<file path="config.mk">
export PLATFORM = asap7
export DESIGN_NAME = demo_clkctl
export DESIGN_NICKNAME = d
export VERILOG_FILES = /design/src/rtl/demo_clkctl.sv
export SDC_FILE = /design/constraint.sdc
export NUM_CORES = 1
export LEC_CHECK = 0
export BUFFER_PORTS_ARGS = -buffer_cell BUFx2_ASAP7_75t_R
export CORE_MARGIN = 2
export CORE_UTILIZATION = 40
export CORNER = TC
export DETAILED_ROUTE_END_ITERATION = 10
export PLACE_DENSITY = 0.61
export SKIP_LAST_GASP = 1
export SLEW_MARGIN = 15
export SYNTH_ARGS = -nofsm -noshare
export SYNTH_HDL_FRONTEND = slang
export SYNTH_SLANG_ARGS = --single-unit
</file>
<file path="constraint.sdc">
# times in ps, capacitances in fF
create_clock -name CLK_IN -period 289 [get_ports CLK_IN]
set_input_delay 57.8 -clock CLK_IN [delete_from_list [all_inputs] [get_ports CLK_IN]]
set_output_delay 57.8 -clock CLK_IN [all_outputs]
set_load 0.5 [all_outputs]
</file>
<file path="src/rtl/demo_clkctl.sv">
// Board clock-control sequencer: qualifies DCM lock, sequences DCM and core
// resets, and produces per-channel divided clock-enable strobes while running.
module demo_clkctl #(
  parameter int NUM_CE      = 2,
  parameter int DIV_W       = 8,
  parameter int DCM_RST_CYC = 4,
  parameter int LOCK_FILT   = 16,
  parameter int RETRY_CYC   = 4096,
  parameter int RST_HOLD    = 32
) (
  input  logic                    CLK_IN,
  input  logic                    RST_N,
  input  logic                    LOCK_IN,
  input  logic [NUM_CE*DIV_W-1:0] DIV,
  output logic                    DCM_RST,
  output logic                    SYS_RST,
  output logic                    READY,
  output logic [NUM_CE-1:0]       CE,
  output logic [7:0]              RELOCK_CNT
);

  localparam int TMR_MAX_A = (DCM_RST_CYC > RETRY_CYC) ? DCM_RST_CYC : RETRY_CYC;
  localparam int TMR_MAX   = (TMR_MAX_A > RST_HOLD) ? TMR_MAX_A : RST_HOLD;
  localparam int TMR_W     = $clog2(TMR_MAX + 1);
  localparam int FILT_W    = $clog2(LOCK_FILT + 1);

  typedef enum logic [1:0] {
    RESET_DCM = 2'd0,
    WAIT_LOCK = 2'd1,
    HOLD      = 2'd2,
    RUN       = 2'd3
  } state_t;

  state_t              state_reg, state_next;
  logic [TMR_W-1:0]    tmr_reg, tmr_next;
  logic [FILT_W-1:0]   filt_reg, filt_next;
  logic [7:0]          relock_reg, relock_next;
  logic                sync1_reg, lock_s_reg;
  logic                dcm_rst_reg, sys_rst_reg, ready_reg;

  // Two-flop synchroniser for the asynchronous DCM LOCKED signal
  always_ff @(posedge CLK_IN or negedge RST_N) begin
    if (!RST_N) begin
      sync1_reg  <= 1'b0;
      lock_s_reg <= 1'b0;
    end else begin
      sync1_reg  <= LOCK_IN;
      lock_s_reg <= sync1_reg;
    end
  end

  always_ff @(posedge CLK_IN or negedge RST_N) begin
    if (!RST_N) begin
      state_reg   <= RESET_DCM;
      tmr_reg     <= '0;
      filt_reg    <= '0;
      relock_reg  <= 8'd0;
      dcm_rst_reg <= 1'b1;
      sys_rst_reg <= 1'b1;
      ready_reg   <= 1'b0;
    end else begin
      state_reg   <= state_next;
      tmr_reg     <= tmr_next;
      filt_reg    <= filt_next;
      relock_reg  <= relock_next;
      dcm_rst_reg <= (state_next == RESET_DCM);
      sys_rst_reg <= (state_next != RUN);
      ready_reg   <= (state_next == RUN);
    end
  end

  always_comb begin
    state_next  = state_reg;
    tmr_next    = tmr_reg + 1'b1;
    filt_next   = '0;
    relock_next = relock_reg;
    case (state_reg)
      RESET_DCM: begin
        if (tmr_reg == TMR_W'(DCM_RST_CYC - 1))
          state_next = WAIT_LOCK;
      end
      WAIT_LOCK: begin
        if (lock_s_reg)
          filt_next = (filt_reg == FILT_W'(LOCK_FILT)) ? filt_reg : filt_reg + 1'b1;
        // Timeout is checked first so it wins over a lock accepted in the same cycle
        if (tmr_reg == TMR_W'(RETRY_CYC - 1))
          state_next = RESET_DCM;
        else if (filt_reg == FILT_W'(LOCK_FILT))
          state_next = HOLD;
      end
      HOLD: begin
        if (!lock_s_reg)
          state_next = RESET_DCM;
        else if (tmr_reg == TMR_W'(RST_HOLD - 1))
          state_next = RUN;
      end
      RUN: begin
        tmr_next = '0;
        if (!lock_s_reg) begin
          state_next  = RESET_DCM;
          relock_next = (relock_reg == 8'hFF) ? relock_reg : relock_reg + 8'd1;
        end
      end
      default: state_next = RESET_DCM;
    endcase
    if (state_next != state_reg)
      tmr_next = '0;
    if (state_next != WAIT_LOCK)
      filt_next = '0;
  end

  assign DCM_RST    = dcm_rst_reg;
  assign SYS_RST    = sys_rst_reg;
  assign READY      = ready_reg;
  assign RELOCK_CNT = relock_reg;

  // Divide ratios are registered so CE depends only on flops; a ratio change
  // below the running count simply wraps the counter without a strobe.
  generate
    for (genvar gi = 0; gi < NUM_CE; gi++) begin : g_ce
      logic [DIV_W-1:0] div_reg;
      logic [DIV_W-1:0] cnt_reg;

      always_ff @(posedge CLK_IN or negedge RST_N) begin
        if (!RST_N) begin
          div_reg <= '0;
          cnt_reg <= '0;
        end else begin
          div_reg <= DIV[gi*DIV_W +: DIV_W];
          if (state_reg != RUN)
            cnt_reg <= '0;
          else if (cnt_reg >= div_reg)
            cnt_reg <= '0;
          else
            cnt_reg <= cnt_reg + 1'b1;
        end
      end

      assign CE[gi] = ready_reg & (cnt_reg == div_reg);
    end
  endgenerate

endmodule

</file>
# After elaboration in Yosys (flattened, before gate mapping)
# Index checks and enable logic that the tools add are counted.
op_classes:
  addsub: 5
  magnitude_cmp: 2
  n_eq_ne: 16
  n_mux: 17
  n_bitwise: 4
  n_reduce_logical: 3
op_table:
  columns: ["cell", "n"]
  rows:
  - ["two-way mux 8 bit", 4]
  - ["two-way mux 13 bit", 2]
  - ["adder 8 x 1 -> 8 bit (second input constant)", 3]
  - ["two-way mux 5 bit", 4]
  - ["equality test 8 bit", 2]
  - [">= comparator 8 bit", 2]
  - ["adder 13 x 1 -> 13 bit (second input constant)", 1]
  - ["equality test 13 x 12 -> 1 bit (second input constant)", 1]
  - ["equality test 13 x 2 -> 1 bit (second input constant)", 1]
  - ["equality test 13 x 5 -> 1 bit (second input constant)", 1]
  - ["two-way mux 2 bit", 6]
  - ["equality test 8 bit (second input constant)", 1]
  - ["case mux 2 bit (4 select lines)", 1]
  - ["equality test 2 bit (second input constant)", 3]
  - ["adder 5 x 1 -> 5 bit (second input constant)", 1]
  - ["equality test 5 bit (second input constant)", 1]
  - ["logical NOT 2 bit", 2]
  - ["!= test 2 bit (second input constant)", 2]
  - ["!= test 4 bit (second input constant)", 1]
  - ["AND reduction 3 bit", 1]
  - ["bitwise AND 1 bit", 2]
  - ["equality test 2 x 1 -> 1 bit (second input constant)", 1]
  - ["!= test 2 x 1 -> 1 bit (second input constant)", 1]
  - ["!= test 2 bit", 1]
  - ["inverter 1 bit", 2]
word_totals:
  ff_bits: 65
  input_bits: 19
  output_inout_bits: 13

# Longest topological paths before layout
# Gate-level depths: netlist of the first run.
depth:
  ltp_word: 6
  depth_mapped: 7
  mapped_depth_nobuf: 5

# Worst setup path before layout of the first run
# Ideal clock, no wire load.
synth_path:
  path_type: "reg-to-reg"
  startpoint: "register tmr_reg[0]"
  endpoint: "register tmr_reg[2]"
  arrival_time_ps: 295.8
  required_ps: 269.3
  path_slack_ps: -26.5
  stages_incl_launch_ff: 7
  n_path_buf: 1
  synth_period_minus_slack_ps: 315.5
  path_cell_list: "DFFASRHQNx1 OR5x1 BUFx6f OR5x1 NAND3x1 AND4x2 OA211x2"
synth_between:
  elab_chain_cells: 6
  word_cells_on_any_way: 12
  cone_classes: "1 x add/sub; 4 x eq/ne; 7 x mux"
synth_lines:
  columns: ["element", "line_no", "text"]
  rows:
  - ["from (decl)", "35", "logic [TMR_W-1:0] tmr_reg, tmr_next;"]
  - ["from (signal assigned)", "63", "tmr_reg <= tmr_next;"]
  - ["equality test 13 x 5 -> 1 bit", "94", "else if (tmr_reg == TMR_W'(RST_HOLD - 1))"]
  - ["two-way mux 2 bit", "94", null]
  - ["two-way mux 2 bit", "92", "if (!lock_s_reg)"]
  - ["case mux 2 bit (4 select lines)", "77", "case (state_reg)"]
  - ["!= test 2 bit", "106", "if (state_next != state_reg)"]
  - ["two-way mux 13 bit (*)", "106", null]
  - ["named net tmr_next[2]", "35", null]
# The timed path passes the listed nets; every way through them passes the cells marked *.
# A chain may end at the register's enable or synchronous reset.

# Worst setup path after layout of the first run
layout_path:
  startpoint: "register g_ce[0].div_reg[0]"
  endpoint: "output port CE[0]"
layout_between:
  elab_chain_cells: 2
layout_lines:
  columns: ["element", "line_no", "text"]
  rows:
  - ["from (decl)", "121", "logic [DIV_W-1:0] div_reg;"]
  - ["from (signal assigned)", "129", "div_reg <= DIV[gi*DIV_W +: DIV_W];"]
  - ["equality test 8 bit", "139", "assign CE[gi] = ready_reg & (cnt_reg == div_reg);"]
  - ["bitwise AND 1 bit", "139", null]
  - ["to (decl)", "18", "output logic [NUM_CE-1:0] CE,"]
# Every way passes these cells.

==> results of run 1 <==
==> logic make-up (layout without fill, tap and decap cells) <==
logic type	Yosys count	after routing	synth area share (%)
AO/OA/AOI/OAI	66	66	16.0
XOR/XNOR	35	35	11.5
adder cells (fa/ha/maj)	1	1	0.268
AND/OR/NAND/NOR	84	84	16.5
buffers and inverters	51	152	5.36
other	1	65	0.0893
flip-flops	65	65	50.3
==> final cells by class <==
cell class / count / area [µm²]
flip-flops and latches: 65 / 24.6
clock inverters: 2 / 0.146
inverters: 41 / 1.81
fillers: 630 / 55.8
multi-input cells: 186 / 21.7
clock buffers: 13 / 1.44
well taps: 80 / 2.33
repair buffers: 96 / 7.77
tie cells: 65 / 2.84
==> layer usage <==
layer / track usage, % / wire (µm) / vias to the layer above
M5: 2.15 / 38 / 0
M1: - / - / 1280
M6: 0 / 0 / 0
M3: 10.2 / 461 / 119
M4: 1.43 / 47 / 41
M7: 0 / 0 / -
M2: 9.90 / 325 / 1837
==> cells in the mapped netlist, types with 5 or more instances <==
cell type	instances	area share, %
BUFx2	7	1.0
OA211x2	10	2.4
OR2x2	5	0.89
INVx1	41	3.7
AND3x1	9	1.6
OAI21x1	11	2.6
XNOR2x2	14	4.6
AND4x1	6	1.3
OA21x2	19	4.0
NAND2x1	7	1.3
AND2x2	11	2.0
DFFASRHQNx1	65	50
OR3x1	21	3.8
AO21x1	10	1.8
NOR2x1	10	1.8
XOR2x2	21	6.9
OR5x1	6	1.4
==> placed cells by master, fill, tap and decap left out, types with 3 or more instances in the layout <==
cell type / n
OA211x2: 10
AND2x2: 11
NOR2x1: 10
BUFx3: 48
XNOR2x2: 14
OR4x1: 4
AOI21x1: 4
BUFx4: 9
OA21x2: 19
OAI21x1: 11
NAND2x1: 7
INVx1: 40
XOR2x2: 21
AND4x1: 6
DFFASRHQNx1: 65
AND3x1: 9
BUFx2: 49
OR5x1: 6
AO21x1: 10
TIEHIx1: 65
OR3x1: 21
OR2x2: 5
AOI211x1: 3
==> per-stage QoR <==
stage               util [%]  instances  setup TNS [ps]
floorplan                  -        367            -162
global placement        49.2        499               0
detailed placement      49.2        499               0
CTS                     52.3        540           -63.7
global route            52.9        548           -88.8
finish                  52.9        548           -53.2
==> critical path: stages (launching register included) <==
cell and delay (ps):
DFFASRHQNx1 68, XOR2x2 31, OR5x1 46, OR3x1 33, NOR2x1 11, BUFx3 17
==> report_power, final <==
group | total, mW | internal, mW | switching [mW] | leakage [nW]
clock network | 0.184 | 0.0912 | 0.0926 | 1.91
logic | 0.0847 | 0.0471 | 0.0375 | 38.7
registers | 0.200 | 0.192 | 0.00865 | 10.3
total | 0.469 | 0.330 | 0.139 | 50.9
==> path summary, 6_finish.rpt <==
| kind | startpoint | cells past startpoint | slack (ps) | endpoint |
|---|---|---|---|---|
| max reg2reg | tmr_reg[1] | 5 | 2 | tmr_reg[2] |
| min | DIV[5] | 2 | 11 | g_ce[0].div_reg[5] |
| max | g_ce[0].div_reg[0] | 5 | -36 | CE[0] |
| min in group asynchronous | RST_N | 1 | 16 | g_ce[0].cnt_reg[4] |
| min reg2reg | sync1_reg | 1 | 47 | lock_s_reg |
| max in group asynchronous | RST_N | 2 | 183 | filt_reg[2] |
==> timing repair <==
item                                   4_1_cts  5_1_grt
endpoints found under the hold margin       17        0
setup buffers                                9        9
resized for setup                            2        0
setup endpoints to repair                    3       13
hold buffers                                17        0
pin swaps                                    4        3
==> run_results.csv, run 1 <==
group,metric,value,unit
synth,syn_inst,303,
route,wl_per_cell,1.59,µm
floorplanning,rows,40,
floorplanning,dieArea,227,µm²
clock_tree,clock_path_buffers,2,
floorplanning,start_util,41.4,%
flow_run,maxCapViolCount,0,
floorplanning,io_pins,32,
outcome,status,"finished, violations left",
placement,place_area,58.3,µm²
floorplanning,fp.dieH,15.1,µm
global_routing,grt_pass1_wl,1460,µm
clock_tree,cts_tree,"built",
synth,synth_cell_types,34,
setup_path,crit_required,231,ps
finish,final_area,62.6,µm²
finish,post_route_cells_drive_above_1_share,42.7,%
synth,ys_ff_latch,65,
synth,synthArstFlopShare,100,%
synth,synthFlopType,"DFFASRHQNx1",
route,first_iter_violations,17,
clock_tree,insertion_delay,62,ps
setup_path,crit_path_end_kind,"output port",
power,ir_worst_vdd,0.00450,V
finish,synthToLayoutAreaGrowth,27.9,%
timing,slew_headroom,54.4,%
finish,diodes,0,
power,leakage,50.9,nW
global_routing,grt_usage,4.87,%
placement,place_congestion,0.558,
timing,finalWorstSetupSlack,-36.0,ps
clock_tree,cts-root-buf,"BUFx4",
synth,netlist_area,49.0,µm²
clock_tree,cts-buffers-inserted,9,
route,via_count,3277,
placement,place_hpwl,644,µm
worst_hold_path,hp-class,"in2reg",
floorplanning,core-area,118,µm²
setup_path,critPathArrivalTime,267,ps
timing,tightest_slew,146,ps
timing,hold_viol,0,
synth,ys_seq_area_share,50.3,%
synth,postSynthAreaPerCell,0.162,µm²
timing,fin_hold_ws,11.0,ps
finish,fin_nets,483,
setup_path,crit_path_max_fanout,2,
route,drc,0,
global_routing,grt_pass1_vias,3167,
floorplanning,die_x,15.1,µm
route,drt_first_pass_iters,3,
timing,finalSetupViolCount,2,
placement,place_ws,3.01,ps
clock_tree,clkTransAtPathRegs,22,ps
route,totalWireLength,872,µm
setup_path,cp-start-kind,"flop",
timing,fmax,3080,MHz
clock_tree,cts_sinks,65,
timing,drv_slew,0,
global_routing,grt_max_degree,32,
placement,portBuffers,31,
clock_tree,h-tree-depth,3,
timing,fin_crit,325,ps
power,finalPower,0.469,mW
route,drt-vias-per-instance,5.98,
global_routing,grt-ovfl-total,0,
setup_path,worst-setup-path-type,"reg2out",
timing,timing.final.crit_share,112,%
outcome,violations,"setup timing",
timing,grt_setup_unrepaired,"true",
synth,yosysWarnings,1,
route,ant_nets,0,
power,power.density,7490,nW/µm²
timing,fin_worst_skew,4.26,ps
No activity file was read; power rests on OpenSTA's default activity.
==> run 2, diff against run 1 <==
==> constraint.sdc (replaced) <==
# times in ps, capacitances in fF
create_clock -name CLK_IN -period 289 [get_ports CLK_IN]
set_input_delay 57.8 -clock CLK_IN [delete_from_list [all_inputs] [get_ports CLK_IN]]
set_output_delay 57.8 -clock CLK_IN [all_outputs]
set_load 1 [all_outputs]
==> run 2 against run 1 <==
Net effect:
- critical path depth did not move
- largest power group unchanged
- global-route usage down 0.10 points
- largest cell class unchanged
- the run still ends with setup timing unresolved
- core utilization unchanged
==> run_results.csv, run 2 (synthesis gave the netlist of run 1 again) <==
group,metric,value,unit
timing,slew_headroom,54.5,%
finish,fill_cells,620,
route,drt-vias-per-instance,5.86,
flow_run,maxCapViolCount,0,
route,ant_nets,0,
setup_path,critPathArrivalTime,274,ps
power,leakage,50.9,nW
setup_path,r2r_slack,3,ps
global_routing,grt_pass1_wl,1420,µm
floorplanning,rows,40,
power,ir_worst_vdd,0.00451,V
timing,finalSetupViolCount,2,
timing,grt_setup_unrepaired,"true",
floorplanning,io_pins,32,
global_routing,grt_usage,4.77,%
placement,place_congestion,0.558,
route,drc,0,
timing,finalWorstSetupSlack,-42.9,ps
setup_path,cpMaxStageDelayCell,"DFFASRHQNx1",
global_routing,grt_max_degree,32,
timing,timing.final.crit_share,115,%
setup_path,crit_path_end_kind,"output port",
route,drt_first_pass_iters,3,
setup_path,r2r-end,"tmr_reg[2]",
route,wl_m4,44,µm
finish,multi_input_area,21.7,µm²
finish,final_area,62.6,µm²
route,totalWireLength,852,µm
setup_path,rr_startpoint,"tmr_reg[11]",
setup_path,worst-setup-path-type,"reg2out",
timing,fin_crit,332,ps
route,dr_wl_m3,456,µm
power,power.density,7610,nW/µm²
placement,place_hpwl,639,µm
worst_hold_path,hp-class,"in2reg",
setup_path,crit_path_max_fanout,3,
global_routing,grt_pass1_vias,3123,
clock_tree,h-tree-depth,3,
setup_path,cpPeakStageDelay,70,ps
outcome,violations,"setup timing",
clock_tree,cts-buffers-inserted,9,
placement,portBuffers,31,
floorplanning,fp.dieH,15.1,µm
clock_tree,clock_path_buffers,2,
setup_path,cp-start-kind,"flop",
placement,place_ws,3.67,ps
clock_tree,cts_tree,"built",
finish,diodes,0,
clock_tree,cts_sinks,65,
finish,layout_common_cells,"65 x DFFASRHQNx1, 65 x TIEHIx1, 47 x BUFx3",
floorplanning,start_util,41.4,%
finish,fin_nets,481,
timing,fin_hold_ws,9.65,ps
floorplanning,dieArea,227,µm²
placement,dp_cells,499,
finish,seq_area,24.6,µm²
route,via_count,3205,
worst_hold_path,min_from,"DIV[7]",
route,first_iter_violations,59,
clock_tree,insertion_delay,63,ps
setup_path,crit_required,231,ps
global_routing,grt-ovfl-total,0,
timing,drv_slew,0,
setup_path,path_cells,"XOR2x2 -> OR5x1 -> OR3x1 -> NOR2x1 -> BUFx3",
finish,fin_cells,547,
outcome,status,"finished, violations left",
worst_hold_path,holdPathEnd,"g_ce[0].div_reg[7]",
timing,fin_worst_skew,4.08,ps
finish,post_route_cells_drive_above_1_share,42.6,%
clock_tree,cts-root-buf,"BUFx4",
worst_hold_path,hold_depth,2,
setup_path,rr_worst_depth,5,
clock_tree,clkTransAtPathRegs,23,ps
route,wl_m2,318,µm
finish,synthToLayoutAreaGrowth,27.9,%
floorplanning,core-area,118,µm²
timing,fmax,3010,MHz
timing,hold_viol,0,
placement,place_area,58.3,µm²
floorplanning,die_x,15.1,µm
power,finalPower,0.477,mW
route,wl_per_cell,1.56,µm
timing,tightest_slew,146,ps
## run 2: cell count changes in the layout (fill, tap and decap cells not counted)
cell | before | now
BUFx2 | 49 | 46
INVx4 | 0 | 2
INVx5 | 0 | 2
BUFx3 | 48 | 47
INVx3 | 2 | 1
## run 2: report_power, final
group          internal, mW  switching [mW]
clock                0.0906           0.103
sequential            0.192         0.00872
combinational        0.0457          0.0375
total                 0.328           0.149
## run 2: final cells by class
class                           count  share of cell area, %
Clock buffer                       11                   2.07
Inverter                           41                   2.89
Clock inverter                      5                  0.722
Tie cell                           65                   4.54
Timing Repair Buffer               94                   12.2
Multi-Input combinational cell    186                   34.6
Sequential cell                    65                   39.3
Tap cell                           80                   3.72
## run 2: stage by stage
| stage | util [%] | TNS (ps) |
|---|---|---|
| after CTS | 52.5 | -70.6 |
| final | 52.9 | -62.1 |
| after global placement | 49.2 | 0 |
| after global routing | 52.9 | -127 |
| after detailed placement | 49.2 | 0 |
| after floorplan | - | -162 |
## run 2: how the worst max path moves through the flow
stage                                   from         end  slack, ps  depth (start not counted)
final                     g_ce[0].div_reg[6]       CE[0]        -43                          5
after global routing      g_ce[0].div_reg[6]       CE[0]        -52                          5
after detailed placement         tmr_reg[10]  tmr_reg[2]          4                          5
after floorplan                   tmr_reg[0]  tmr_reg[2]        -18                          6
after global placement           tmr_reg[10]  tmr_reg[2]          5                          5
after CTS                 g_ce[0].cnt_reg[1]       CE[0]        -43                          5
## run 2: worst max-delay path: cells and delay by family, from the launching register on
family	cells	cell delay, ps
AND/OR/NAND/NOR	3	92
XOR/XNOR	1	32
flip-flops	1	70
buffers and inverters	1	17
## run 2: metal layers
layer	GRT usage, %	vias to the layer above	part of all wire, %
M1	-	1277	-
M7	0.151	-	0.35
M4	2.12	43	5.2
M6	0	2	0
M3	10.0	106	54
M2	9.50	1775	37
M5	1.48	2	3.5
## run 2: repair_timing
| item | 4_1_cts | 5_1_grt |
|---|---|---|
| cloned | 0 | 0 |
| gates resized for setup | 2 | 1 |
| hold buffers | 17 | 0 |
| pin swaps | 4 | 11 |
| endpoints found under the setup margin | 3 | 12 |
| setup buffers | 9 | 7 |
| endpoints found under the hold margin | 17 | 0 |
==> run 3, diff against run 2 <==
--- a/config.mk
+++ b/config.mk
@@ -5,13 +5,14 @@
 export SDC_FILE = /design/constraint.sdc
 export NUM_CORES = 1
 export LEC_CHECK = 0
+export ABC_AREA = 1
 export BUFFER_PORTS_ARGS = -buffer_cell BUFx2_ASAP7_75t_R
 export CORE_MARGIN = 2
 export CORE_UTILIZATION = 40
 export CORNER = TC
 export DETAILED_ROUTE_END_ITERATION = 10
 export PLACE_DENSITY = 0.61
-export SKIP_LAST_GASP = 1
+export SETUP_SLACK_MARGIN = 5.0
 export SLEW_MARGIN = 15
 export SYNTH_ARGS = -nofsm -noshare
 export SYNTH_HDL_FRONTEND = slang
==> run 3 against run 2 <==
Net effect:
- the flow still finishes with violations (setup timing)
- highest routed layer is now M5
- clock power hardly changed
- via count is 2.4% higher
- cell area is 5.0% higher
- register-to-register slack better by 8 ps
==> run_results.csv, run 3 <==
group,metric,value,unit
outcome,status,"finished, violations left",
outcome,violations,"setup timing",
synth,synth.cells.most_frequent,"65 x DFFASRHQNx1, 58 x INVx1, 53 x NOR2x1",
setup_path,critPathTopFamily,"simple AND/OR/NAND/NOR gates",
synth,synth_cell_types,30,
synth,yosysMostFrequentCell,"DFFASRHQNx1",
global_routing,grt-ovfl-total,0,
clock_tree,cts-buffers-inserted,9,
floorplanning,die_x,15.4,µm
synth,yosysWarnings,1,
timing,slew_headroom,64.3,%
floorplanning,start_util,41.5,%
timing,grt_setup_unrepaired,"true",
timing,fmax,3070,MHz
setup_path,path_depth,7,
timing,timing.final.crit_share,113,%
synth,synth_area_leaders,"DFFASRHQNx1 47%, NOR2x1 8.9%, NAND2x1 5.6%",
finish,post_route_cells_drive_above_1_share,35.4,%
placement,place_hpwl,653,µm
setup_path,r2r_slack,11,ps
setup_path,endpoint,"CE[0]",
finish,final_area,65.8,µm²
timing,finalSetupViolCount,2,
timing,tightest_slew,114,ps
global_routing,grt_pass1_wl,1440,µm
placement,place_area,61.4,µm²
route,first_iter_violations,34,
finish,fin_cells,602,
setup_path,crit_path_end_kind,"output port",
setup_path,r2r-end,"tmr_reg[12]",
route,totalWireLength,843,µm
setup_path,crit_required,231,ps
power,ir_worst_vdd,0.00585,V
power,power.density,8760,nW/µm²
setup_path,rr_worst_depth,10,
floorplanning,dieArea,237,µm²
synth,synthArstFlopShare,100,%
placement,portBuffers,31,
setup_path,cp_num_buf_inv,3,
floorplanning,fp.dieH,15.4,µm
finish,diodes,0,
setup_path,crit_path_max_fanout,2,
clock_tree,cts_tree,"built",
clock_tree,cts-root-buf,"BUFx4",
timing,drv_slew,0,
setup_path,cpMaxStageDelayCell,"DFFASRHQNx1",
timing,fin_worst_skew,4.44,ps
setup_path,cpPeakStageDelay,63,ps
route,drt-vias-per-instance,5.45,
timing,fin_hold_ws,7.14,ps
route,via_count,3283,
global_routing,grt_usage,4.62,%
setup_path,worst-setup-path-type,"reg2out",
route,wl_per_cell,1.40,µm
global_routing,grt_max_degree,25,
flow_run,maxCapViolCount,0,
placement,dp_cells,555,
timing,finalWorstSetupSlack,-36.6,ps
synth,synth_top_area_share,47.5,%
clock_tree,clkTransAtPathRegs,22,ps
finish,layout_common_cells,"65 x DFFASRHQNx1, 65 x TIEHIx1, 54 x INVx1",
power,leakage,51.3,nW
worst_hold_path,hp-class,"in2async",
finish,synthToLayoutAreaGrowth,26.7,%
synth,synthFlopType,"DFFASRHQNx1",
synth,ys_seq_area_share,47.5,%
finish,fin_nets,534,
setup_path,cp-start-kind,"flop",
synth,syn_inst,355,
floorplanning,rows,41,
setup_path,critPathArrivalTime,268,ps
timing,fin_crit,326,ps
setup_path,startpoint,"g_ce[0].cnt_reg[6]",
route,drt_first_pass_iters,3,
synth,postSynthAreaPerCell,0.146,µm²
floorplanning,io_pins,32,
placement,place_congestion,0.535,
global_routing,grt_pass1_vias,3166,
clock_tree,clock_path_buffers,2,
synth,ys_ff_latch,65,
setup_path,rr_startpoint,"tmr_reg[6]",
setup_path,crit_top_cell,"AND2x2",
setup_path,path_cells,"INVx1 -> AND2x2 -> INVx2 -> AND2x2 -> OA21x2 -> AND5x1 -> BUFx3",
floorplanning,core-area,125,µm²
clock_tree,cts_sinks,65,
clock_tree,insertion_delay,63,ps
synth,netlist_area,51.9,µm²
route,ant_nets,0,
clock_tree,h-tree-depth,3,
timing,hold_viol,0,
synth,synth_top_area_cell,"DFFASRHQNx1",
route,drc,0,
==> run 3: cell types whose count changed after synthesis, sizes merged, moves of 9 or more <==
cell / previous run / this run
OA211: 10 / 1
NOR2: 10 / 66
INV: 41 / 59
NAND2: 7 / 34
OA21: 19 / 9
OR3: 21 / 12
==> run 3: area by class of cell <==
type	instances	area (µm²)
inverter	59	2.65
multi-input combinational	226	24.2
fill	676	59.2
timing repair buffer	89	7.35
clock inverter	3	0.277
tie	65	2.84
tap	82	2.39
clock buffer	13	1.44
sequential	65	24.6
==> run 3: worst min path at each step <==
| stage | to | cells past startpoint | slack (ps) | from |
|---|---|---|---|---|
| 2_1_floorplan | DCM_RST | 0 | 31 | RST_N |
| 3_3_place_gp | lock_s_reg | 1 | 47 | sync1_reg |
| 3_5_place_dp | lock_s_reg | 1 | 47 | sync1_reg |
| 4_1_cts | sync1_reg | 2 | 7 | LOCK_IN |
| 5_1_grt | g_ce[0].div_reg[2] | 2 | 3 | DIV[2] |
| 6_report | g_ce[1].div_reg[3] | 1 | 7 | RST_N |
==> run 3: worst reg2reg max path, stage delays in order (launching register included) <==
cell	delay, ps
DFFASRHQNx1	72
NOR2x1	20
NAND2x1	21
NOR2x2	15
AND2x4	22
AOI21x1	21
INVx2	13
AOI21x1	15
OAI21x1	17
BUFx6f	29
NOR2x1	16
==> run 3: per-stage QoR <==
| step | TNS, ps | utilization, % | total power, mW | worst slack [ps] |
|---|---|---|---|---|
| floorplan | -204 | - | 0.347 | -20.4 |
| global placement | 0 | 49.2 | 0.381 | 8.83 |
| detailed placement | 0 | 49.2 | 0.382 | 0.495 |
| CTS | -78.6 | 52.0 | 0.577 | -40.2 |
| global route | -92.7 | 52.7 | 0.601 | -49.8 |
| finish | -65.8 | 52.7 | 0.576 | -36.6 |
==> run 3: per-layer routing <==
metal / global-route usage [%] / wire (µm) / vias to the layer above
M7: 0 / 0 / -
M6: 0 / 0 / 0
M5: 1.52 / 37 / 0
M4: 2.12 / 50 / 33
M3: 9.26 / 431 / 98
M2: 9.69 / 324 / 1803
M1: - / - / 1349
==> run 3: report_power, final <==
part	leakage [nW]	total, mW	internal (mW)	switching [mW]
registers	10.3	0.219	0.202	0.0174
clock network	2.09	0.191	0.0937	0.0974
logic	38.9	0.166	0.0791	0.0866
total	51.3	0.576	0.375	0.201
==> run 3: logic make-up (layout without fill, tap and decap cells) <==
| logic type | count (synthesis) | count (layout) | synth area share (%) |
|---|---|---|---|
| adder cells (fa/ha/maj) | 4 | 4 | 1.01 |
| XOR/XNOR | 23 | 23 | 7.11 |
| flip-flops | 65 | 65 | 47.5 |
| AND/OR/NAND/NOR | 157 | 157 | 29.4 |
| buffers and inverters | 63 | 164 | 6.07 |
| other | 1 | 65 | 0.0843 |
| AO/OA/AOI/OAI | 42 | 42 | 8.82 |
==> run 3: what timing repair did <==
item / 4_1_cts / 5_1_grt
endpoints found under the setup margin: 4 / 16
resized for setup: 6 / 2
hold buffers: 17 / 0
pin swaps: 3 / 14
setup buffers: 6 / 8
hold endpoints to repair: 17 / 0
